Note: the PDK is modified. The flow below ran on IHP SG13G2 with a modified .lib file, in which the cells' delays, pin capacitances and power were randomly rescaled. The results are therefore not those of the original IHP SG13G2. The other PDK files (.lef, .gds, wire RC) are unchanged.

<file path="src/rtl/rst_seq.sv">
// ---------------------------------------------------------------------------
// rst_seq -- reset sequencer for the board clock domain.
//
// Keeps every downstream reset domain asserted until the PLL reports lock,
// then releases the domains one at a time in index order (bit 0 first),
// STAGE_CYCLES cycles apart. A four-phase software reset request re-asserts
// all domains, acknowledges, and re-sequences once the request drops. Losing
// PLL lock at any point after the initial wait restarts the whole sequence.
//
// Optional build macro: RST_SEQ_LOCK_FILTER_EN
//   When defined, lock must be seen for LOCK_FILTER_CYCLES consecutive cycles
//   before the first release stage starts. Lock loss is always immediate.
//
// Ports:
//   clk_i         system clock, rising edge
//   rst_i         synchronous active-high reset
//   pll_locked_i  PLL lock indicator, already synchronous to clk_i
//   sw_rst_req_i  software reset request (four-phase handshake)
//   sw_rst_ack_o  software reset acknowledge
//   rst_o         per-domain active-high reset, bit 0 released first
//   ready_o       high when every domain is released
//   state_o       current FSM state encoding, for debug
// ---------------------------------------------------------------------------
module rst_seq #(
  parameter int N_DOMAINS          = 3,
  parameter int STAGE_CYCLES       = 16,
  parameter int LOCK_FILTER_CYCLES = 64
) (
  input  logic                 clk_i,
  input  logic                 rst_i,
  input  logic                 pll_locked_i,
  input  logic                 sw_rst_req_i,
  output logic                 sw_rst_ack_o,
  output logic [N_DOMAINS-1:0] rst_o,
  output logic                 ready_o,
  output logic [2:0]           state_o
);

  typedef enum logic [2:0] {
    HOLD      = 3'd0,
    WAIT_LOCK = 3'd1,
    RELEASE   = 3'd2,
    RUN       = 3'd3,
    SW_ASSERT = 3'd4,
    SW_ACK    = 3'd5
  } state_t;

  localparam int STAGE_W = $clog2(STAGE_CYCLES);
`ifdef RST_SEQ_LOCK_FILTER_EN
  // The filter count has to reach LOCK_FILTER_CYCLES-1 before the final
  // locked sample, so the shared counter grows if the filter needs more bits.
  localparam int FILT_W = $clog2(LOCK_FILTER_CYCLES + 1);
  localparam int CNT_W  = (FILT_W > STAGE_W) ? FILT_W : STAGE_W;
  localparam logic [CNT_W-1:0] FILT_LAST = CNT_W'(LOCK_FILTER_CYCLES - 1);
`else
  localparam int CNT_W = STAGE_W;
`endif
  localparam int IDX_W = $clog2(N_DOMAINS) + 1;

  localparam logic [CNT_W-1:0] STAGE_LAST = CNT_W'(STAGE_CYCLES - 1);
  localparam logic [IDX_W-1:0] IDX_LAST   = IDX_W'(N_DOMAINS - 1);

  // A filter length below one has no meaning; this block only exists when
  // the parameter is nonsensical and otherwise elaborates to nothing.
  if (LOCK_FILTER_CYCLES < 1) begin : g_lock_filter_invalid
  end

  state_t                 state_q, state_d;
  logic [CNT_W-1:0]       cnt_q, cnt_d;
  logic [IDX_W-1:0]       idx_q, idx_d;
  logic [N_DOMAINS-1:0]   rst_q, rst_d;
  logic                   ready_q, ready_d;
  logic                   ack_q, ack_d;
  logic                   lock_lost;

  // Lock loss only matters once the sequencer has left the lock wait.
  assign lock_lost = !pll_locked_i &&
                     (state_q == RELEASE || state_q == RUN ||
                      state_q == SW_ASSERT || state_q == SW_ACK);

  // State and output registers; every output comes straight from a flop.
  always_ff @(posedge clk_i) begin
    if (rst_i) begin
      state_q <= HOLD;
      cnt_q   <= '0;
      idx_q   <= '0;
      rst_q   <= '1;
      ready_q <= 1'b0;
      ack_q   <= 1'b0;
    end else begin
      state_q <= state_d;
      cnt_q   <= cnt_d;
      idx_q   <= idx_d;
      rst_q   <= rst_d;
      ready_q <= ready_d;
      ack_q   <= ack_d;
    end
  end

  // Next-state and next-output logic. Lock loss is applied last so that it
  // overrides whatever the per-state logic chose, including a software
  // reset request arriving on the same edge.
  always_comb begin
    state_d = state_q;
    cnt_d   = cnt_q;
    idx_d   = idx_q;
    rst_d   = rst_q;
    ready_d = ready_q;
    ack_d   = ack_q;

    case (state_q)
      HOLD: begin
        state_d = WAIT_LOCK;
        cnt_d   = '0;
        idx_d   = '0;
        rst_d   = '1;
        ready_d = 1'b0;
        ack_d   = 1'b0;
      end

      WAIT_LOCK: begin
        rst_d   = '1;
        ready_d = 1'b0;
        ack_d   = 1'b0;
`ifdef RST_SEQ_LOCK_FILTER_EN
        // Counter holds the number of consecutive locked samples so far.
        if (!pll_locked_i) begin
          cnt_d = '0;
        end else if (cnt_q == FILT_LAST) begin
          state_d = RELEASE;
          cnt_d   = '0;
          idx_d   = '0;
        end else begin
          cnt_d = cnt_q + CNT_W'(1);
        end
`else
        if (pll_locked_i) begin
          state_d = RELEASE;
          cnt_d   = '0;
          idx_d   = '0;
        end
`endif
      end

      RELEASE: begin
        if (cnt_q == STAGE_LAST) begin
          cnt_d = '0;
          idx_d = idx_q + IDX_W'(1);
          for (int k = 0; k < N_DOMAINS; k++) begin
            if (idx_q == IDX_W'(k)) begin
              rst_d[k] = 1'b0;
            end
          end
          if (idx_q == IDX_LAST) begin
            state_d = RUN;
            ready_d = 1'b1;
          end
        end else begin
          cnt_d = cnt_q + CNT_W'(1);
        end
      end

      RUN: begin
        rst_d   = '0;
        ready_d = 1'b1;
        if (sw_rst_req_i) begin
          state_d = SW_ASSERT;
          rst_d   = '1;
          ready_d = 1'b0;
          cnt_d   = '0;
        end
      end

      SW_ASSERT: begin
        rst_d = '1;
        if (cnt_q == STAGE_LAST) begin
          state_d = SW_ACK;
          ack_d   = 1'b1;
          cnt_d   = '0;
        end else begin
          cnt_d = cnt_q + CNT_W'(1);
        end
      end

      SW_ACK: begin
        rst_d = '1;
        if (!sw_rst_req_i) begin
          state_d = RELEASE;
          ack_d   = 1'b0;
          cnt_d   = '0;
          idx_d   = '0;
        end
      end

      default: begin
        state_d = HOLD;
        cnt_d   = '0;
        idx_d   = '0;
        rst_d   = '1;
        ready_d = 1'b0;
        ack_d   = 1'b0;
      end
    endcase

    if (lock_lost) begin
      state_d = WAIT_LOCK;
      cnt_d   = '0;
      idx_d   = '0;
      rst_d   = '1;
      ready_d = 1'b0;
      ack_d   = 1'b0;
    end
  end

  assign sw_rst_ack_o = ack_q;
  assign rst_o        = rst_q;
  assign ready_o      = ready_q;
  assign state_o      = state_q;

endmodule

</file>
<file path="config.mk">
export PLATFORM = ihp-sg13g2
export DESIGN_NAME = rst_seq
export DESIGN_NICKNAME = d
export VERILOG_FILES = /design/src/rtl/rst_seq.sv
export SDC_FILE = /design/constraint.sdc
export NUM_CORES = 1
export LEC_CHECK = 0
export BUFFER_PORTS_ARGS = -buffer_cell sg13g2_buf_2
export CORE_MARGIN = 17
export CORE_UTILIZATION = 40
export CTS_CLUSTER_DIAMETER = 60
export DETAILED_ROUTE_END_ITERATION = 16
export LIB_FILES = /design/modified/sg13g2_stdcell_typ_1p20V_25C.lib
export PLACE_DENSITY = 0.71
export SETUP_SLACK_MARGIN = 0.1
export SYNTH_ARGS = -nofsm -noshare
export SYNTH_HDL_FRONTEND = slang
export SYNTH_SLANG_ARGS = --single-unit
export TNS_END_PERCENT = 20
</file>
<file path="constraint.sdc">
create_clock -name clk_i -period 0.8 [get_ports clk_i]
set_input_delay 0 -clock clk_i [delete_from_list [all_inputs] [get_ports clk_i]]
set_output_delay 0 -clock clk_i [all_outputs]
set_load 0.005 [all_outputs]
</file>
<file path="ihp-sg13g2_excerpts/config.mk">
# Excerpt of ihp-sg13g2/config.mk
# A value set with ?= is a default, which the design's own settings replace.
export DONT_USE_CELLS += \
sg13g2_lgcp_1 \
sg13g2_sighold \
sg13g2_slgcp_1 \
sg13g2_dfrbp_2
export CORE_MARGIN ?= 17.5
export PLACE_DENSITY ?= 0.65
export MIN_ROUTING_LAYER    ?= Metal2
export MAX_ROUTING_LAYER    ?= Metal5
</file>
<file path="ihp-sg13g2_excerpts/tech.lef">
# Excerpt of ihp-sg13g2/lef/sg13g2_tech.lef
LAYER Metal2
  TYPE ROUTING ;
  DIRECTION VERTICAL ;
  PITCH 0.48 ;
  WIDTH 0.20 ;
END Metal2
LAYER Metal3
  TYPE ROUTING ;
  DIRECTION HORIZONTAL ;
  PITCH 0.42 ;
  WIDTH 0.20 ;
END Metal3
LAYER Metal4
  TYPE ROUTING ;
  DIRECTION VERTICAL ;
  PITCH 0.48 ;
  WIDTH 0.20 ;
END Metal4
LAYER Metal5
  TYPE ROUTING ;
  DIRECTION HORIZONTAL ;
  PITCH 0.42 ;
  WIDTH 0.20 ;
END Metal5
# Excerpt of ihp-sg13g2/lef/sg13g2_stdcell.lef
SITE CoreSite
  CLASS CORE ;
  SIZE 0.48 BY 3.78 ;
END CoreSite
</file>
<file path="ihp-sg13g2_excerpts/setRC.tcl">
# Excerpt of ihp-sg13g2/setRC.tcl
# kohm/um and pF/um, for estimates until the routed wires are extracted.
set_layer_rc -layer Metal2 -resistance 2.53519E-03 -capacitance 1.69121E-04
set_layer_rc -layer Metal3 -resistance 1.54329E-03 -capacitance 1.82832E-04
set_layer_rc -layer Metal4 -resistance 6.31424E-04 -capacitance 1.66454E-04
set_layer_rc -layer Metal5 -resistance 6.84051E-04 -capacitance 8.57431E-05
set_wire_rc -signal -resistance 2.07259E-03 -capacitance 1.73072E-04
set_wire_rc -clock -resistance 2.48603E-03 -capacitance 1.44812E-04
</file>
<file path="ihp-sg13g2_excerpts/modified/cells.lib">
/* Modified .lib (not the original IHP SG13G2 values) */
/* An excerpt, not the whole library; the values are the modified ones that the flow read. It holds,
   for a selection of cell families, the type with the most instances after synthesis of the first
   run. Some cells of the worst setup path after layout of the first run are included. Delay tables
   are given for some arcs of that path, cut to the rows and columns near its slews and loads.
   Further tables are examples, with their first few index points only. Other cells, attributes and
   tables are omitted. */
/* /design/modified/sg13g2_stdcell_typ_1p20V_25C.lib (modified) */
library (sg13g2_stdcell_typ_1p20V_25C) {
  delay_model : table_lookup;
  capacitive_load_unit (1,pf);
  leakage_power_unit : "1pW";
  time_unit : "1ns";
  voltage_unit : "1V";
  nom_voltage : 1.2;
  power_lut_template (POWER_7x7ds1) {
    variable_1 : input_transition_time;
    variable_2 : total_output_net_capacitance;
  }
  lu_table_template (TIMING_DELAY_7x7ds1) {
    variable_1 : input_net_transition;
    variable_2 : total_output_net_capacitance;
  }
  power_lut_template (passive_POWER_7x1ds1) {
    variable_1 : input_transition_time;
  }
  cell (sg13g2_a21oi_1) {
    area : 9.072;
    cell_leakage_power : 85.8578;
    pin (Y) {
      direction : "output";
      function : "!((A1*A2)+B1)";
      timing () {
        related_pin : "A2";
        timing_sense : negative_unate;
        timing_type : combinational;
        cell_fall (TIMING_DELAY_7x7ds1) {
          index_1 ("0.0186, 0.0966");
          index_2 ("0.001, 0.0234");
          values ( \
            "0.0371674, 0.117507", \
            "0.0616464, 0.149246" \
          );
        }
      }
    }
    pin (A1) {
      direction : "input";
      capacitance : 0.00385782;
    }
    pin (A2) {
      direction : "input";
      capacitance : 0.00390335;
    }
    pin (B1) {
      direction : "input";
      capacitance : 0.00368421;
    }
  }
  cell (sg13g2_and4_2) {
    area : 16.3296;
    cell_leakage_power : 197.106;
    pin (X) {
      direction : "output";
      function : "(A*B*C*D)";
      timing () {
        related_pin : "D";
        timing_sense : positive_unate;
        timing_type : combinational;
        cell_rise (TIMING_DELAY_7x7ds1) {
          index_1 ("0.0186, 0.0966");
          index_2 ("0.001, 0.0468");
          values ( \
            "0.154551, 0.245586", \
            "0.180872, 0.27225" \
          );
        }
      }
    }
    pin (A) {
      direction : "input";
      capacitance : 0.00246862;
    }
    pin (B) {
      direction : "input";
      capacitance : 0.00259228;
    }
    pin (C) {
      direction : "input";
      capacitance : 0.00259001;
    }
    pin (D) {
      direction : "input";
      capacitance : 0.00259698;
    }
  }
  cell (sg13g2_buf_2) {
    area : 9.072;
    cell_leakage_power : 185.176;
    pin (X) {
      direction : "output";
      function : "A";
      timing () {
        related_pin : "A";
        timing_sense : positive_unate;
        timing_type : combinational;
        cell_rise (TIMING_DELAY_7x7ds1) {
          index_1 ("0.0186, 0.0966");
          index_2 ("0.001, 0.0468");
          values ( \
            "0.035323, 0.0795073", \
            "0.0589103, 0.103775" \
          );
        }
      }
    }
    pin (A) {
      direction : "input";
      capacitance : 0.00301215;
    }
  }
  cell (sg13g2_dfrbpq_1) {
    area : 48.9888;
    cell_leakage_power : 377.782;
    pin (Q) {
      direction : "output";
      function : "IQ";
    }
    pin (CLK) {
      direction : "input";
      capacitance : 0.00268659;
      internal_power () {
        rise_power (passive_POWER_7x1ds1) {
          index_1 ("0.0186, 0.0966");
          values ( \
            "0.0111573, 0.0107671" \
          );
        }
      }
    }
    pin (D) {
      direction : "input";
      capacitance : 0.00137703;
    }
    pin (RESET_B) {
      direction : "input";
      capacitance : 0.00493406;
    }
    ff (IQ,IQN) {
      clear : "RESET_B'";
      clocked_on : "CLK";
      next_state : "D";
    }
  }
  cell (sg13g2_dfrbpq_2) {
    area : 50.8032;
    pin (Q) {
      direction : "output";
      function : "IQ";
      timing () {
        related_pin : "CLK";
        timing_sense : non_unate;
        timing_type : rising_edge;
        cell_rise (TIMING_DELAY_7x7ds1) {
          index_1 ("0.0186, 0.0966");
          index_2 ("0.001, 0.0468");
          values ( \
            "0.133983, 0.191396", \
            "0.164022, 0.221428" \
          );
        }
      }
    }
    pin (CLK) {
      direction : "input";
      capacitance : 0.00269569;
    }
    pin (D) {
      direction : "input";
      capacitance : 0.00138058;
    }
    pin (RESET_B) {
      direction : "input";
      capacitance : 0.0049768;
    }
    ff (IQ,IQN) {
      clear : "RESET_B'";
      clocked_on : "CLK";
      next_state : "D";
    }
  }
  cell (sg13g2_inv_1) {
    area : 5.4432;
    cell_leakage_power : 63.0032;
    pin (Y) {
      direction : "output";
      function : "!(A)";
      timing () {
        related_pin : "A";
        timing_sense : negative_unate;
        timing_type : combinational;
        cell_rise (TIMING_DELAY_7x7ds1) {
          index_1 ("0.0186, 0.0966");
          index_2 ("0.001, 0.0234, 0.039");
          values ( \
            "0.0170687, 0.0704644, 0.106354", \
            "0.0330617, 0.105725, 0.143044" \
          );
        }
      }
    }
    pin (A) {
      direction : "input";
      capacitance : 0.00309685;
    }
  }
  cell (sg13g2_nand2_1) {
    area : 7.2576;
    cell_leakage_power : 96.6823;
    pin (Y) {
      direction : "output";
      function : "!(A*B)";
      timing () {
        related_pin : "A";
        timing_sense : negative_unate;
        timing_type : combinational;
        cell_rise (TIMING_DELAY_7x7ds1) {
          index_1 ("0.0186, 0.0966, 0.174");
          index_2 ("0.001, 0.0234");
          values ( \
            "0.0156754, 0.0599336", \
            "0.0301569, 0.089364", \
            "0.0373837, 0.112683" \
          );
        }
      }
    }
    pin (A) {
      direction : "input";
      capacitance : 0.00378057;
    }
    pin (B) {
      direction : "input";
      capacitance : 0.00390134;
    }
  }
  cell (sg13g2_nor2_1) {
    area : 7.2576;
    cell_leakage_power : 61.3634;
    pin (Y) {
      direction : "output";
      function : "!(A+B)";
      timing () {
        related_pin : "A";
        timing_sense : negative_unate;
        timing_type : combinational;
        cell_rise (TIMING_DELAY_7x7ds1) {
          index_1 ("0.0186, 0.0966, 0.174");
          index_2 ("0.001, 0.0234");
          values ( \
            "0.0310414, 0.127959", \
            "0.0485518, 0.15099", \
            "0.0580663, 0.171085" \
          );
        }
      }
      internal_power () {
        related_pin : "B";
        rise_power (POWER_7x7ds1) {
          index_1 ("0.0186, 0.0966, 0.174");
          index_2 ("0.001, 0.0234, 0.039");
          values ( \
            "0.00208262, 0.00247215, 0.00247449", \
            "0.00200484, 0.002236, 0.00226911", \
            "0.00214851, 0.00221537, 0.00223312" \
          );
        }
      }
    }
    pin (A) {
      direction : "input";
      capacitance : 0.00282783;
    }
    pin (B) {
      direction : "input";
      capacitance : 0.00271473;
    }
  }
  cell (sg13g2_o21ai_1) {
    area : 9.072;
    cell_leakage_power : 103.845;
    pin (Y) {
      direction : "output";
      function : "!((A1+A2)*B1)";
      timing () {
        related_pin : "A2";
        timing_sense : negative_unate;
        timing_type : combinational;
        cell_rise (TIMING_DELAY_7x7ds1) {
          index_1 ("0.0186, 0.0966, 0.174");
          index_2 ("0.001, 0.0234");
          values ( \
            "0.043278, 0.160109", \
            "0.0650441, 0.186474", \
            "0.0803211, 0.212228" \
          );
        }
      }
      internal_power () {
        related_pin : "B1";
        rise_power (POWER_7x7ds1) {
          index_1 ("0.0186, 0.0966, 0.174");
          index_2 ("0.001, 0.0234");
          values ( \
            "0.00243386, 0.00317192", \
            "0.00221345, 0.00283272", \
            "0.00242654, 0.00262483" \
          );
        }
      }
    }
    pin (A1) {
      direction : "input";
      capacitance : 0.00330412;
    }
    pin (A2) {
      direction : "input";
      capacitance : 0.00327379;
    }
    pin (B1) {
      direction : "input";
      capacitance : 0.00314544;
    }
  }
  cell (sg13g2_or2_1) {
    area : 9.072;
    cell_leakage_power : 93.0649;
    pin (X) {
      direction : "output";
      function : "(A+B)";
      timing () {
        related_pin : "A";
        timing_sense : positive_unate;
        timing_type : combinational;
        cell_rise (TIMING_DELAY_7x7ds1) {
          index_1 ("0.0186, 0.0966");
          index_2 ("0.001, 0.0234, 0.039");
          values ( \
            "0.0535484, 0.116224, 0.157485", \
            "0.0888539, 0.152027, 0.193338" \
          );
        }
      }
    }
    pin (A) {
      direction : "input";
      capacitance : 0.00286375;
    }
    pin (B) {
      direction : "input";
      capacitance : 0.00266466;
    }
  }
  cell (sg13g2_tiehi) {
    area : 7.2576;
    cell_leakage_power : 40.0656;
    pin (L_HI) {
      direction : "output";
      function : "1";
    }
  }
  cell (sg13g2_xor2_1) {
    area : 14.5152;
    cell_leakage_power : 218.084;
    pin (X) {
      direction : "output";
      function : "(A^B)";
      timing () {
        related_pin : "A";
        timing_sense : non_unate;
        timing_type : combinational;
        cell_rise (TIMING_DELAY_7x7ds1) {
          index_1 ("0.0186, 0.0966, 0.174");
          index_2 ("0.001, 0.0234");
          values ( \
            "0.0387593, 0.12584", \
            "0.0576441, 0.147686", \
            "0.069201, 0.166076" \
          );
        }
      }
    }
    pin (A) {
      direction : "input";
      capacitance : 0.00660706;
    }
    pin (B) {
      direction : "input";
      capacitance : 0.00590595;
    }
  }
}
</file>
Results with the modified .lib:
# --- After elaboration in Yosys (flattened, before gate mapping) ---
# Index checks and enable logic that the tools add are counted.
word_totals:
  regBits: 15
  out_inout_bits: 8
classes:
  addsub: 2
  n_eq_ne: 22
  n_mux: 30
  bitwise_logic: 3
  n_reduce_logical: 21
ops:
  columns: ["op", "count"]
  rows:
  - ["3-bit two-way mux", 11]
  - ["3-bit case mux with 6 select lines", 1]
  - ["4-bit two-way mux", 4]
  - ["4-bit case mux with 4 select lines", 1]
  - ["3-bit case mux with 4 select lines", 1]
  - ["6-bit AND reduction", 2]
  - ["2-bit by 1-bit inequality test with 1-bit output, second input constant", 5]
  - ["2-bit OR reduction", 5]
  - ["3-bit by 2-bit == test with 1-bit output, second input constant", 3]
  - ["1-bit two-way mux", 9]
  - ["3-bit by 2-bit inequality test with 1-bit output, second input constant", 3]
  - ["3-bit inequality test, second input constant", 3]
  - ["3-bit AND reduction", 3]
  - ["3-bit by 1-bit == test with 1-bit output, second input constant", 2]
  - ["3-bit == test, second input constant", 2]
  - ["3-bit logical NOT", 2]
  - ["2-bit inequality test, second input constant", 3]
  - ["1-bit case mux with 3 select lines", 2]
  - ["3-bit case mux with 2 select lines", 1]
  - ["2-bit AND reduction", 3]
  - ["4-bit by 1-bit adder with 4-bit output, second input constant", 1]
  - ["4-bit == test, second input constant", 1]
  - ["4-bit AND reduction", 1]
  - ["3-bit by 1-bit adder with 3-bit output, second input constant", 1]
  - ["other kinds (4)", 8]

# --- Depth between registers and ports, before layout ---
# Gate-level depths: netlist of the first run.
logic_depth:
  depth_word: 7
  depth_mapped: 6

# --- Worst setup path after synthesis of the first run ---
# Ideal clock, no wire load.
synth_path:
  kind: "reg-to-reg"
  start: "reg cnt_q[0]"
  end: "reg idx_q[2]"
  setup_time_ns: 0.097
  arrival_time_ns: 0.670
  t_required_ns: 0.703
  slack_ns: 0.033
  path_stages_with_launch: 6
  n_path_buf: 0
  synth_period_minus_slack_ns: 0.767
  cell_sequence: "dfrbpq_1 > and4_2 > and2_2 > a21oi_2 > o21ai_1 > a21oi_1"
synth_between:
  elab_chain_cells: 3
synth_rtl:
  columns: ["element", "line_no", "source"]
  rows:
  - ["from (decl)", "69", "logic [CNT_W-1:0] cnt_q, cnt_d;"]
  - ["from (signal assigned)", "92", "cnt_q <= cnt_d;"]
  - ["4-bit == test", "146", "if (cnt_q == STAGE_LAST) begin"]
  - ["2-bit by 1-bit inequality test with 1-bit output (no line)", null, null]
  - ["4-bit AND reduction (no line)", null, null]
  - ["to (signal assigned)", "93", "idx_q <= idx_d;"]
  - ["to (decl)", "70", "logic [IDX_W-1:0] idx_q, idx_d;"]
# Every way passes these cells.
# A chain may end at the register's enable or synchronous reset.

# --- Worst setup path in the final report of the first run ---
layout_path:
  start: "reg cnt_q[3]"
  end: "reg idx_q[2]"
# The elaborated chain is that of the path after synthesis.

# --- The excerpt's cells in the synthesized netlist of the first run ---
synth_cell_usage:
  columns: ["lib_cell", "count", "total_area_um2"]
  rows:
  - ["dfrbpq_1", 15, 734.8]
  - ["o21ai_1", 13, 117.9]
  - ["nor2_1", 13, 94.3]
  - ["nand2_1", 12, 87.1]
  - ["a21oi_1", 10, 90.7]
  - ["inv_1", 6, 32.7]
  - ["or2_1", 4, 36.3]
  - ["and4_2", 1, 16.3]
  - ["xor2_1", 1, 14.5]
  - ["buf_2", 1, 9.1]
  - ["tiehi", 1, 7.3]
  - ["other types (17)", 36, 381.0]
  - ["total", 113, 1622.1]

# --- Cell delays on the worst setup path of the routed design of the first run ---
# Extracted parasitics: loads include the wires, and delays are computed at the effective capacitance, not at the whole load.
layout_launch:
  kind: "reg-to-reg"
  launch_clock_arrival_ns: 0.1079
layout_arcs:
  columns: ["lib_cell", "pins", "edges", "input_wire_delay_ns", "input_transition_ns", "fanout", "load_cap_pF", "arc_delay_ns"]
  rows:
  - ["dfrbpq_2", "CLK to Q", "rise to rise", 0.0000, 0.0305, 2, 0.0073, 0.1465]
  - ["and4_2", "D to X", "rise to rise", 0.0001, 0.0241, 2, 0.0069, 0.1682]
  - ["and2_2", "B to X", "rise to rise", 0.0000, 0.0449, 3, 0.0194, 0.1187]
  - ["a21oi_2", "A2 to Y", "rise to fall", 0.0001, 0.0525, 1, 0.0038, 0.0503]
  - ["o21ai_1", "A2 to Y", "fall to rise", 0.0000, 0.0393, 1, 0.0066, 0.0785]
  - ["a21oi_1", "A2 to Y", "rise to fall", 0.0001, 0.0738, 1, 0.0043, 0.0670]
layout_path_end:
  arrival_time_ns: 0.7374
  t_required_ns: 0.8091
  slack_ns: 0.0718

Results with the modified .lib:
==> results of run 1 <==
==> placed cells by master, fill, tap and decap left out, drive strengths merged <==
cell type / count
tiehi: 15
a21o: 2
nor3: 3
inv: 6
nand2b: 4
or2: 4
buf: 41
o21ai: 13
a21oi: 11
nor4: 1
xor2: 1
or3: 1
nand3b: 2
dfrbpq: 15
nand2: 13
nor2: 14
nor2b: 6
and2: 2
a221oi: 3
nand4: 3
nand3: 5
and4: 1
==> power by group <==
| group | switching, uW | internal, uW |
|---|---|---|
| Clock | 184 | 150 |
| Sequential | 11.8 | 1040 |
| Combinational | 153 | 101 |
| Total | 349 | 1290 |
==> metal layers <==
layer   up-vias  wire length, um  track usage [%]
Metal5        -               14                0
Metal4        2              222            0.157
Metal3       36             1250             6.92
Metal2      395             1790             15.1
Metal1      493                -                -
==> kinds of logic after synthesis <==
group / count (synthesis) / share of synthesized area, %
buf+inv: 8 / 3.02
simple gates: 59 / 32.3
flops: 15 / 45.3
xor+xnor: 1 / 0.895
other cells: 1 / 0.447
compound gates: 29 / 18.0
==> flip-flops by register name, summed over array words and instances, names as in the netlist <==
| register | count |
|---|---|
| state_o | 3 |
| idx_q | 3 |
| sw_rst_ack_o | 1 |
| cnt_q | 4 |
| ready_o | 1 |
| rst_o | 3 |
==> path summary, 6_finish.rpt <==
| path | startpoint | end | slack [ns] | depth (start not counted) |
|---|---|---|---|---|
| setup / recovery | cnt_q[3] | idx_q[2] | 0.07 | 5 |
| hold / removal | pll_locked_i | state_o[2] | 0.06 | 3 |
| setup reg to reg | cnt_q[3] | idx_q[2] | 0.07 | 5 |
| hold reg to reg | rst_o[0] | rst_o[0] | 0.23 | 2 |
==> metrics by stage <==
| step | hold slack [ns] | instance area, um^2 | util [%] |
|---|---|---|---|
| 6_report | 0.0600 | 2080 | 54.3 |
| 5_1_grt | 0.0571 | 2080 | 54.3 |
| 4_1_cts | 0.0503 | 2040 | 53.3 |
| 3_5_place_dp | 0.178 | 1870 | 48.7 |
| 3_3_place_gp | 0.176 | 1870 | 48.7 |
| 2_1_floorplan | 0.0936 | 1730 | - |
==> worst reg2reg max path, delay by kind of cell, from the launching register on <==
kind	cells	stage delay, ns
AND/OR/NAND/NOR	2	0.29
flip-flops	1	0.15
AO/OA/AOI/OAI	3	0.20
==> timing repair <==
action,CTS,global route
setup buffers,12,3
gates resized for setup,6,5
pin swaps,7,5
endpoints found under the setup margin,11,12
==> layout make-up <==
cell class              count  area, um^2
clock buffers               8        68.9
multi-input cells          89         840
fillers                   237        1750
tie cells                  15         109
repair buffers             33         281
flip-flops and latches     15         746
inverters                   6        34.5
==> key figures, run 1 <==
Clocking
  • CTS tree: done
  • Clock Latency Late Sink: between 0.1 and 0.15 ns
  • Max clock buf depth: 2
  • CTS sink count: 15
  • Root buf cell: buf_2
  • Clock Pin Slew Worst Setup and Hold Paths: 0.04 ns
  • Cts bufs inserted: 5
  • CTS H-tree lvls: 2
  • Post-CTS Hold Fix Bufs: 0

Die
  • Tapcell Cnt: 0
  • Die Ht: 97.7 um
  • Site row count: 16
  • Core footprint: 3830 um^2
  • Die Width: 97.7 um
  • Die area: 9540 um^2
  • Starting density of the core: 42.3%
  • Io pins: 12

Job
  • Max Cap Viol: 0

Placement
  • DP Worst Slack: 0.0221 ns
  • IO buf count: 11
  • Post-DP HPWL: 2390 um
  • Placed insts: approximately 140
  • GP Congestion: 0.470

Logic synthesis
  • Commonest cells post-synth: dfrbpq_1, nor2_1, o21ai_1
  • Most numerous cell in the Yosys netlist: dfrbpq_1
  • Syn_area_per_cell: 14.4 um^2
  • Netlist Area Pre-Place: 1620 um^2
  • Ys Warns: 1
  • #FFs+latches synth: 15
  • Top cells by area, synth: dfrbpq_1, o21ai_1, nor2_1, a21oi_1, nand2_1
  • Top-area cell type share of the netlist area: about 45%
  • Sequential fraction of the synthesis area: between 40 and 50%
  • Ys flop type: dfrbpq_1
  • Post-synthesis cell count: 113
  • Yosys top cell by area: dfrbpq_1
  • Distinct cells, synth: 28

Global routing
  • Vias in the first global route: between 900 and 1000
  • Initial antenna violation count: 0
  • Gr ovfl total: 0
  • Largest net degree at the start of global routing: 9
  • First-pass GRT wire length: 5360 um
  • Aggregate global-route resource usage: 5.27%

Timing
  • Fin crit period: 0.728 ns
  • Final setup viols: 0
  • Pin slew with the least headroom to its limit: 0.135 ns
  • Max-fanout violation count: 0
  • Slew Limit Fails: 0
  • Setup Skew: 0.00944 ns
  • Fin worst setup slack: 0.0717 ns
  • Fmax: 1370 MHz
  • RSZ-0062 raised after global routing: true
  • Final Hold Fails: 0
  • Slew Limit Headroom: a little over nine tenths
  • Setup_tns: 0 ns
  • Final worst-path cycle share: 91.0%

Outcome
  • Status: finished clean

Power and ir drop
  • Design Power: 1640 uW
  • Maximum VDD drop: 7.04 mV
  • Power Density: approximately 790 nW/um^2
  • Lkg Pwr: 0.0843 uW

Detailed routing
  • Post-route ant nets: 0
  • Routed length per placed instance: approximately 20 um
  • # DRC: 0
  • 1st-pass router iterations: 4
  • Vias: between 900 and 1000
  • Via density: 5.58
  • 1st-iter DRT viols: between 100 and 150
  • Final WL: 3280 um

Layout
  • Antenna cells: 0
  • Ratio of cells with drive above 1 in the final layout: 23.5%
  • Final #Nets: around 170
  • Area Growth Syn to Fin: 28.2%
  • Layout Cells excl Fill: ~170

Worst setup path
  • Buffers plus inverters on the worst setup path: 0
  • CP max stage delay: 0.17 ns
  • Critical Path RT: 0.81 ns
  • Setup crit start kind: register
  • Critical path endpoint category: register
  • Cell family with most CP delay: simple AND/OR/NAND/NOR gates
  • Slowest-stage cell, CP: and4_2
  • Max Fanout on Critical Path: 3
  • Kind of critical path: register to register
  • WP data arrival: 0.74 ns
  • Worst path cell trace: and4_2, and2_2, a21oi_2, o21ai_1, a21oi_1

Min path
  • Tightest Hold Check Type: primary input to register
Note: power is estimated with default switching activity, not from simulation.
==> run 2: changes to the inputs <==
--- a/config.mk
+++ b/config.mk
@@ -11,7 +11,7 @@
 export CTS_CLUSTER_DIAMETER = 60
 export DETAILED_ROUTE_END_ITERATION = 16
 export LIB_FILES = /design/modified/sg13g2_stdcell_typ_1p20V_25C.lib
-export PLACE_DENSITY = 0.71
+export PLACE_DENSITY = 0.69
 export SETUP_SLACK_MARGIN = 0.1
 export SYNTH_ARGS = -nofsm -noshare
 export SYNTH_HDL_FRONTEND = slang
==> constraint.sdc (replaced) <==
create_clock -name clk_i -period 0.85 [get_ports clk_i]
set_input_delay 0 -clock clk_i [delete_from_list [all_inputs] [get_ports clk_i]]
set_output_delay 0 -clock clk_i [all_outputs]
set_load 0.005 [all_outputs]
Results with the modified .lib:
==> run 2 against run 1 <==
Clock skew down 0.0011 ns. First-iteration DRC count fell by 18%. Clock power decreased by 14%. Critical path depth unchanged. Critical path type unchanged. Sequential share of layout area up 2.8 points. Register-to-register slack better by 0.03 ns.
==> key figures, run 2 (same netlist as run 1, synthesis figures left out) <==
Global routing
  • Gr ovfl total: 0 (unchanged)
  • Aggregate global-route resource usage: 4.70% (was 5.27%)
  • Largest net degree at the start of global routing: 8 (was 9)
  • Initial antenna violation count: 0 (unchanged)
  • Vias in the first global route: 857 (was 912)
  • First-pass GRT wire length: 4800 um (was 5360 um)

Timing
  • Setup_tns: 0 ns (unchanged)
  • Max-fanout violation count: 0 (unchanged)
  • Final worst-path cycle share: 87.5% (was 91.0%)
  • Slew Limit Fails: 0 (unchanged)
  • Final Hold Fails: 0 (unchanged)
  • Fin crit period: 0.743 ns (was 0.728 ns)
  • Pin slew with the least headroom to its limit: 0.137 ns (was 0.135 ns)
  • Fmax: 1350 MHz (was 1370 MHz)
  • Slew Limit Headroom: 94.5% (was 94.6%)
  • Final setup viols: 0 (unchanged)
  • Setup Skew: 0.00831 ns (was 0.00944 ns)
  • Fin worst setup slack: 0.107 ns (was 0.0717 ns)
  • RSZ-0062 raised after global routing: true (unchanged)

Detailed routing
  • # DRC: 0 (unchanged)
  • Routed length per placed instance: 19.2 um (was 19.7 um)
  • 1st-iter DRT viols: 87 (was 106)
  • Vias: 876 (was 926)
  • Via density: 5.88 (was 5.58)
  • Post-route ant nets: 0 (unchanged)
  • 1st-pass router iterations: 4 (unchanged)
  • Final WL: 2860 um (was 3280 um)

Die
  • Starting density of the core: 42.3% (unchanged)
  • Die Width: 97.7 um (unchanged)
  • Die area: 9540 um^2 (unchanged)
  • Die Ht: 97.7 um (unchanged)
  • Tapcell Cnt: 0 (unchanged)
  • Io pins: 12 (unchanged)
  • Site row count: 16 (unchanged)
  • Core footprint: 3830 um^2 (unchanged)

Clocking
  • CTS tree: done (unchanged)
  • CTS sink count: 15 (unchanged)
  • Root buf cell: buf_2 (unchanged)
  • CTS H-tree lvls: 2 (unchanged)
  • Max clock buf depth: 2 (unchanged)
  • Cts bufs inserted: 5 (unchanged)
  • Clock Latency Late Sink: 0.12 ns (was 0.11 ns)
  • Post-CTS Hold Fix Bufs: 0 (unchanged)
  • Clock Pin Slew Worst Setup and Hold Paths: 0.04 ns (about the same)

Placement
  • DP Worst Slack: 0.0873 ns (was 0.0221 ns)
  • IO buf count: 11 (unchanged)
  • Post-DP HPWL: 2190 um (was 2390 um)
  • DP Area: 1850 um^2 (was 1870 um^2)
  • GP Congestion: 0.451 (was 0.470)

Worst setup path
  • Critical Path RT: 0.87 ns (was 0.81 ns)
  • CP max stage delay: 0.17 ns (about the same)
  • Worst path cell trace: and4_2, and2_2, a21oi_2, o21ai_1, a21oi_1 (unchanged)
  • WP data arrival: 0.76 ns (was 0.74 ns)
  • Kind of critical path: register to register (unchanged)
  • Slowest-stage cell, CP: dfrbpq_2 (was and4_2)
  • Max Fanout on Critical Path: 6 (was 3)
  • Buffers plus inverters on the worst setup path: 0 (unchanged)
  • Setup crit start kind: register (unchanged)
  • Critical path endpoint category: register (unchanged)
  • Cell family with most CP delay: simple AND/OR/NAND/NOR gates (unchanged)

Layout
  • Ratio of cells with drive above 1 in the final layout: 21.5% (was 23.5%)
  • Antenna cells: 0 (unchanged)
  • Design area: 1930 um^2 (was 2080 um^2)
  • Area Growth Syn to Fin: 19.0% (was 28.2%)
  • Final #Nets: 154 (was 169)
  • Most common cell after layout, fill and taps aside: buf_2 (unchanged)
  • Biggest register: cnt_q (unchanged)
  • Commonest cells after routing, fill and taps aside: buf_2, tiehi, nor2_1, o21ai_1, nand2_1 (was buf_2, buf_1, tiehi)
  • Max reg flops: 4 (unchanged)

Power and ir drop
  • Design Power: 1490 uW (was 1640 uW)
  • Power Density: 772 nW/um^2 (was 788 nW/um^2)
  • Maximum VDD drop: 4.42 mV (was 7.04 mV)
  • Lkg Pwr: 0.0899 uW (was 0.0843 uW)

Job
  • Max Cap Viol: 0 (unchanged)

Outcome
  • Status: finished clean (unchanged)

Min path
  • Tightest Hold Check Type: primary input to register (unchanged)
==> run 2: layout make-up <==
type | count | area, um^2
sequential | 15 | 746
multi-input combinational | 89 | 835
tie | 15 | 109
fill | 236 | 1900
timing repair buffer | 18 | 154
inverter | 6 | 32.7
clock buffer | 6 | 54.4
==> run 2: final timing paths <==
check             slack [ns]          to          from  cells past startpoint
setup / recovery        0.11    idx_q[2]      cnt_q[1]                      5
hold / removal          0.06  state_o[2]  pll_locked_i                      3
setup reg to reg        0.11    idx_q[2]      cnt_q[1]                      5
hold reg to reg         0.23    cnt_q[3]      cnt_q[3]                      1
==> run 2: per-stage QoR <==
stage               utilization, %  hold slack [ns]  instances
global placement              48.2            0.177        141
global route                  50.4           0.0653        149
detailed placement            48.2            0.179        141
CTS                           50.1           0.0540        148
floorplan                        -           0.0936        127
finish                        50.4           0.0642        149
==> run 2: power by group <==
part           switching [uW]  total (uW)  internal (uW)
registers                14.0         992            978
clock network             169         288            119
logic                     132         211           78.7
==> run 2: metal layers <==
metal	share of wire [%]	GRT usage [%]	vias up	wire, um
Metal1	-	-	458	-
Metal2	55	12.4	393	1580
Metal3	42	7.07	25	1210
Metal4	2.6	0	0	75
Metal5	0	0	-	0
==> run 2: timing repair <==
item	in CTS	in global routing
setup endpoints to repair	3	13
pin swaps	1	1
gates resized for setup	6	1
cloned	0	0
endpoints found under the hold margin	0	0
setup buffers	1	1
==> run 2: worst min-delay path: stages <==
cell	delay [ns]
buf_2	0.05
nand2b_1	0.06
a21oi_1	0.04
==> run 3: changes to the inputs <==
--- a/config.mk
+++ b/config.mk
@@ -6,12 +6,13 @@
 export NUM_CORES = 1
 export LEC_CHECK = 0
 export BUFFER_PORTS_ARGS = -buffer_cell sg13g2_buf_2
-export CORE_MARGIN = 17
-export CORE_UTILIZATION = 40
+export CORE_AREA = 17 17 80 83
 export CTS_CLUSTER_DIAMETER = 60
 export DETAILED_ROUTE_END_ITERATION = 16
+export DIE_AREA = 0 0 97 100
 export LIB_FILES = /design/modified/sg13g2_stdcell_typ_1p20V_25C.lib
-export PLACE_DENSITY = 0.69
+export PLACE_DENSITY = 0.71
+export REMOVE_ABC_BUFFERS = 1
 export SETUP_SLACK_MARGIN = 0.1
 export SYNTH_ARGS = -nofsm -noshare
 export SYNTH_HDL_FRONTEND = slang
Results with the modified .lib:
==> run 3 against run 2 <==
Final cell count increased by 7.4%. Combinational power up 5%. Flip-flop and latch count is the same. Utilization is 3.1 points higher.
==> key figures, run 3 (same netlist as run 1, synthesis figures left out) <==
Global routing
  • Vias in the first global route: 864 (was 857)
  • Largest net degree at the start of global routing: 9 (was 8)
  • First-pass GRT wire length: 5010 um (was 4800 um)
  • Gr ovfl total: 0 (unchanged)
  • Initial antenna violation count: 0 (unchanged)
  • Aggregate global-route resource usage: 4.89% (was 4.70%)

Timing
  • Fin crit period: 0.728 ns (was 0.743 ns)
  • RSZ-0062 raised after global routing: true (unchanged)
  • Final worst-path cycle share: 85.6% (was 87.5%)
  • Slew Limit Headroom: 93.8% (was 94.5%)
  • Fmax: 1370 MHz (was 1350 MHz)
  • Setup_tns: 0 ns (unchanged)
  • Final Hold Fails: 0 (unchanged)
  • Worst hold margin: 0.0626 ns (was 0.0642 ns)
  • Setup Skew: 0.00133 ns (was 0.00831 ns)
  • Max-fanout violation count: 0 (unchanged)
  • Pin slew with the least headroom to its limit: 0.156 ns (was 0.137 ns)
  • Final setup viols: 0 (unchanged)
  • Fin worst setup slack: 0.122 ns (was 0.107 ns)
  • Slew Limit Fails: 0 (unchanged)

Outcome
  • Status: finished clean (unchanged)

Layout
  • Area Growth Syn to Fin: 24.5% (was 19.0%)
  • Commonest cells after routing, fill and taps aside: buf_1, buf_2, tiehi (was buf_2, tiehi, nor2_1, o21ai_1, nand2_1)
  • Ratio of cells with drive above 1 in the final layout: 21.3% (was 21.5%)
  • Max reg flops: 4 (unchanged)
  • Biggest register: cnt_q (unchanged)
  • Design area: 2020 um^2 (was 1930 um^2)
  • Filler instances: 245 (was 236)
  • Antenna cells: 0 (unchanged)
  • Final #Nets: 165 (was 154)
  • Most common cell after layout, fill and taps aside: buf_1 (was buf_2)

Detailed routing
  • Routed length per placed instance: 19.5 um (was 19.2 um)
  • Metal3 WL: 1230 um (was 1210 um)
  • Metal4 Routed Length: 218 um (was 75 um)
  • 1st-pass router iterations: 4 (unchanged)
  • 1st-iter DRT viols: 98 (was 87)
  • Via density: 5.75 (was 5.88)
  • # DRC: 0 (unchanged)
  • Vias: 920 (was 876)
  • Post-route ant nets: 0 (unchanged)
  • DRT Metal2 WL: 1670 um (was 1580 um)
  • Final WL: 3120 um (was 2860 um)

Min path
  • Worst Hold End: cnt_q[3] (was state_o[2])
  • Beginning of the worst hold path: rst_i (was pll_locked_i)
  • Hold path depth: 4 (was 3)
  • Tightest Hold Check Type: primary input to register (unchanged)

Clocking
  • Clock Pin Slew Worst Setup and Hold Paths: 0.03 ns (was 0.04 ns)
  • Clock Latency Late Sink: 0.11 ns (was 0.12 ns)
  • CTS tree: done (unchanged)
  • Cts bufs inserted: 5 (unchanged)
  • CTS H-tree lvls: 2 (unchanged)
  • CTS sink count: 15 (unchanged)
  • Root buf cell: buf_2 (unchanged)
  • Max clock buf depth: 2 (unchanged)

Placement
  • DP Worst Slack: 0.0905 ns (was 0.0873 ns)
  • DP Area: 1870 um^2 (was 1850 um^2)
  • GP Congestion: 0.456 (was 0.451)
  • IO buf count: 11 (unchanged)
  • Post-DP HPWL: 2280 um (was 2190 um)

Job
  • Max Cap Viol: 0 (unchanged)

Die
  • Tapcell Cnt: 0 (unchanged)
  • Starting density of the core: 43.0% (was 42.3%)
  • Die area: 9700 um^2 (was 9540 um^2)
  • Io pins: 12 (unchanged)
  • Core footprint: 3770 um^2 (was 3830 um^2)
  • Die Ht: 100 um (was 97.7 um)
  • Site row count: 16 (unchanged)
  • Die Width: 97 um (was 97.7 um)

Power and ir drop
  • Maximum VDD drop: 5.32 mV (was 4.42 mV)
  • Power Density: 738 nW/um^2 (was 772 nW/um^2)
  • Lkg Pwr: 0.0811 uW (was 0.0899 uW)

Worst setup path
  • Worst R2R Setup Slack: 0.12 ns (was 0.11 ns)
  • Setup crit start kind: register (unchanged)
  • Worst Setup SP: cnt_q[2] (was cnt_q[1])
  • FF-to-FF End: idx_q[1] (was idx_q[2])
  • Critical Path RT: 0.86 ns (was 0.87 ns)
  • Critical path endpoint category: register (unchanged)
  • Kind of critical path: register to register (unchanged)
  • WP data arrival: 0.74 ns (was 0.76 ns)
  • R2R cell count: 5 (unchanged)
  • RR Startpoint: cnt_q[2] (was cnt_q[1])
  • Max Fanout on Critical Path: 4 (was 6)
## run 3: cell types whose count changed in the layout (fill, tap and decap cells not counted), sizes merged
cell / previous run / this run
buf: 24 / 35
## run 3: worst max-delay path by stage
stage	endpoint	depth (start not counted)
global placement	idx_q[2]	5
global route	idx_q[2]	5
CTS	cnt_q[1]	5
floorplan	idx_q[2]	5
finish	idx_q[1]	5
detailed placement	idx_q[2]	5
## run 3: area by class of cell
cell class,count,area [um^2],share of cell area (%)
multi-input combinational,89,847,42.0
sequential,15,744,36.8
timing repair buffer,29,230,11.4
tie,15,109,5.39
clock buffer,6,54.4,2.70
inverter,6,34.5,1.71
## run 3: report_power, final
group / internal [uW] / switching (uW) / total, uW
Combinational: 82.6 / 139 / 222
Clock: 118 / 161 / 280
Sequential: 978 / 11.1 / 989
## run 3: repair_timing
action | in CTS | in global routing
gates resized for setup | 2 | 9
pin swaps | 0 | 1
hold buffers | 0 | 0
setup buffers | 0 | 10
setup endpoints to repair | 1 | 11
## run 3: critical path: stages (launching register included)
cell and delay (ns):
dfrbpq_2 0.16, and4_2 0.17, and2_2 0.13, buf_1 0.05
nand3b_1 0.06, a21oi_1 0.06
## run 3: per-stage QoR
stage | utilization [%] | total power (uW) | instances
finish | 53.5 | 1490 | 160
global route | 53.5 | 1560 | 160
CTS | 51.0 | 1480 | 150
detailed placement | 49.4 | 1200 | 144
global placement | 49.4 | 1190 | 144
floorplan | - | 1130 | 125
## run 3: metal layers
metal	part of all wire (%)	vias to the layer above	global-route usage, %
Metal1	-	481	-
Metal2	54	397	13.4
Metal3	39	42	7.03
Metal4	7.0	0	0.107
Metal5	0	-	0
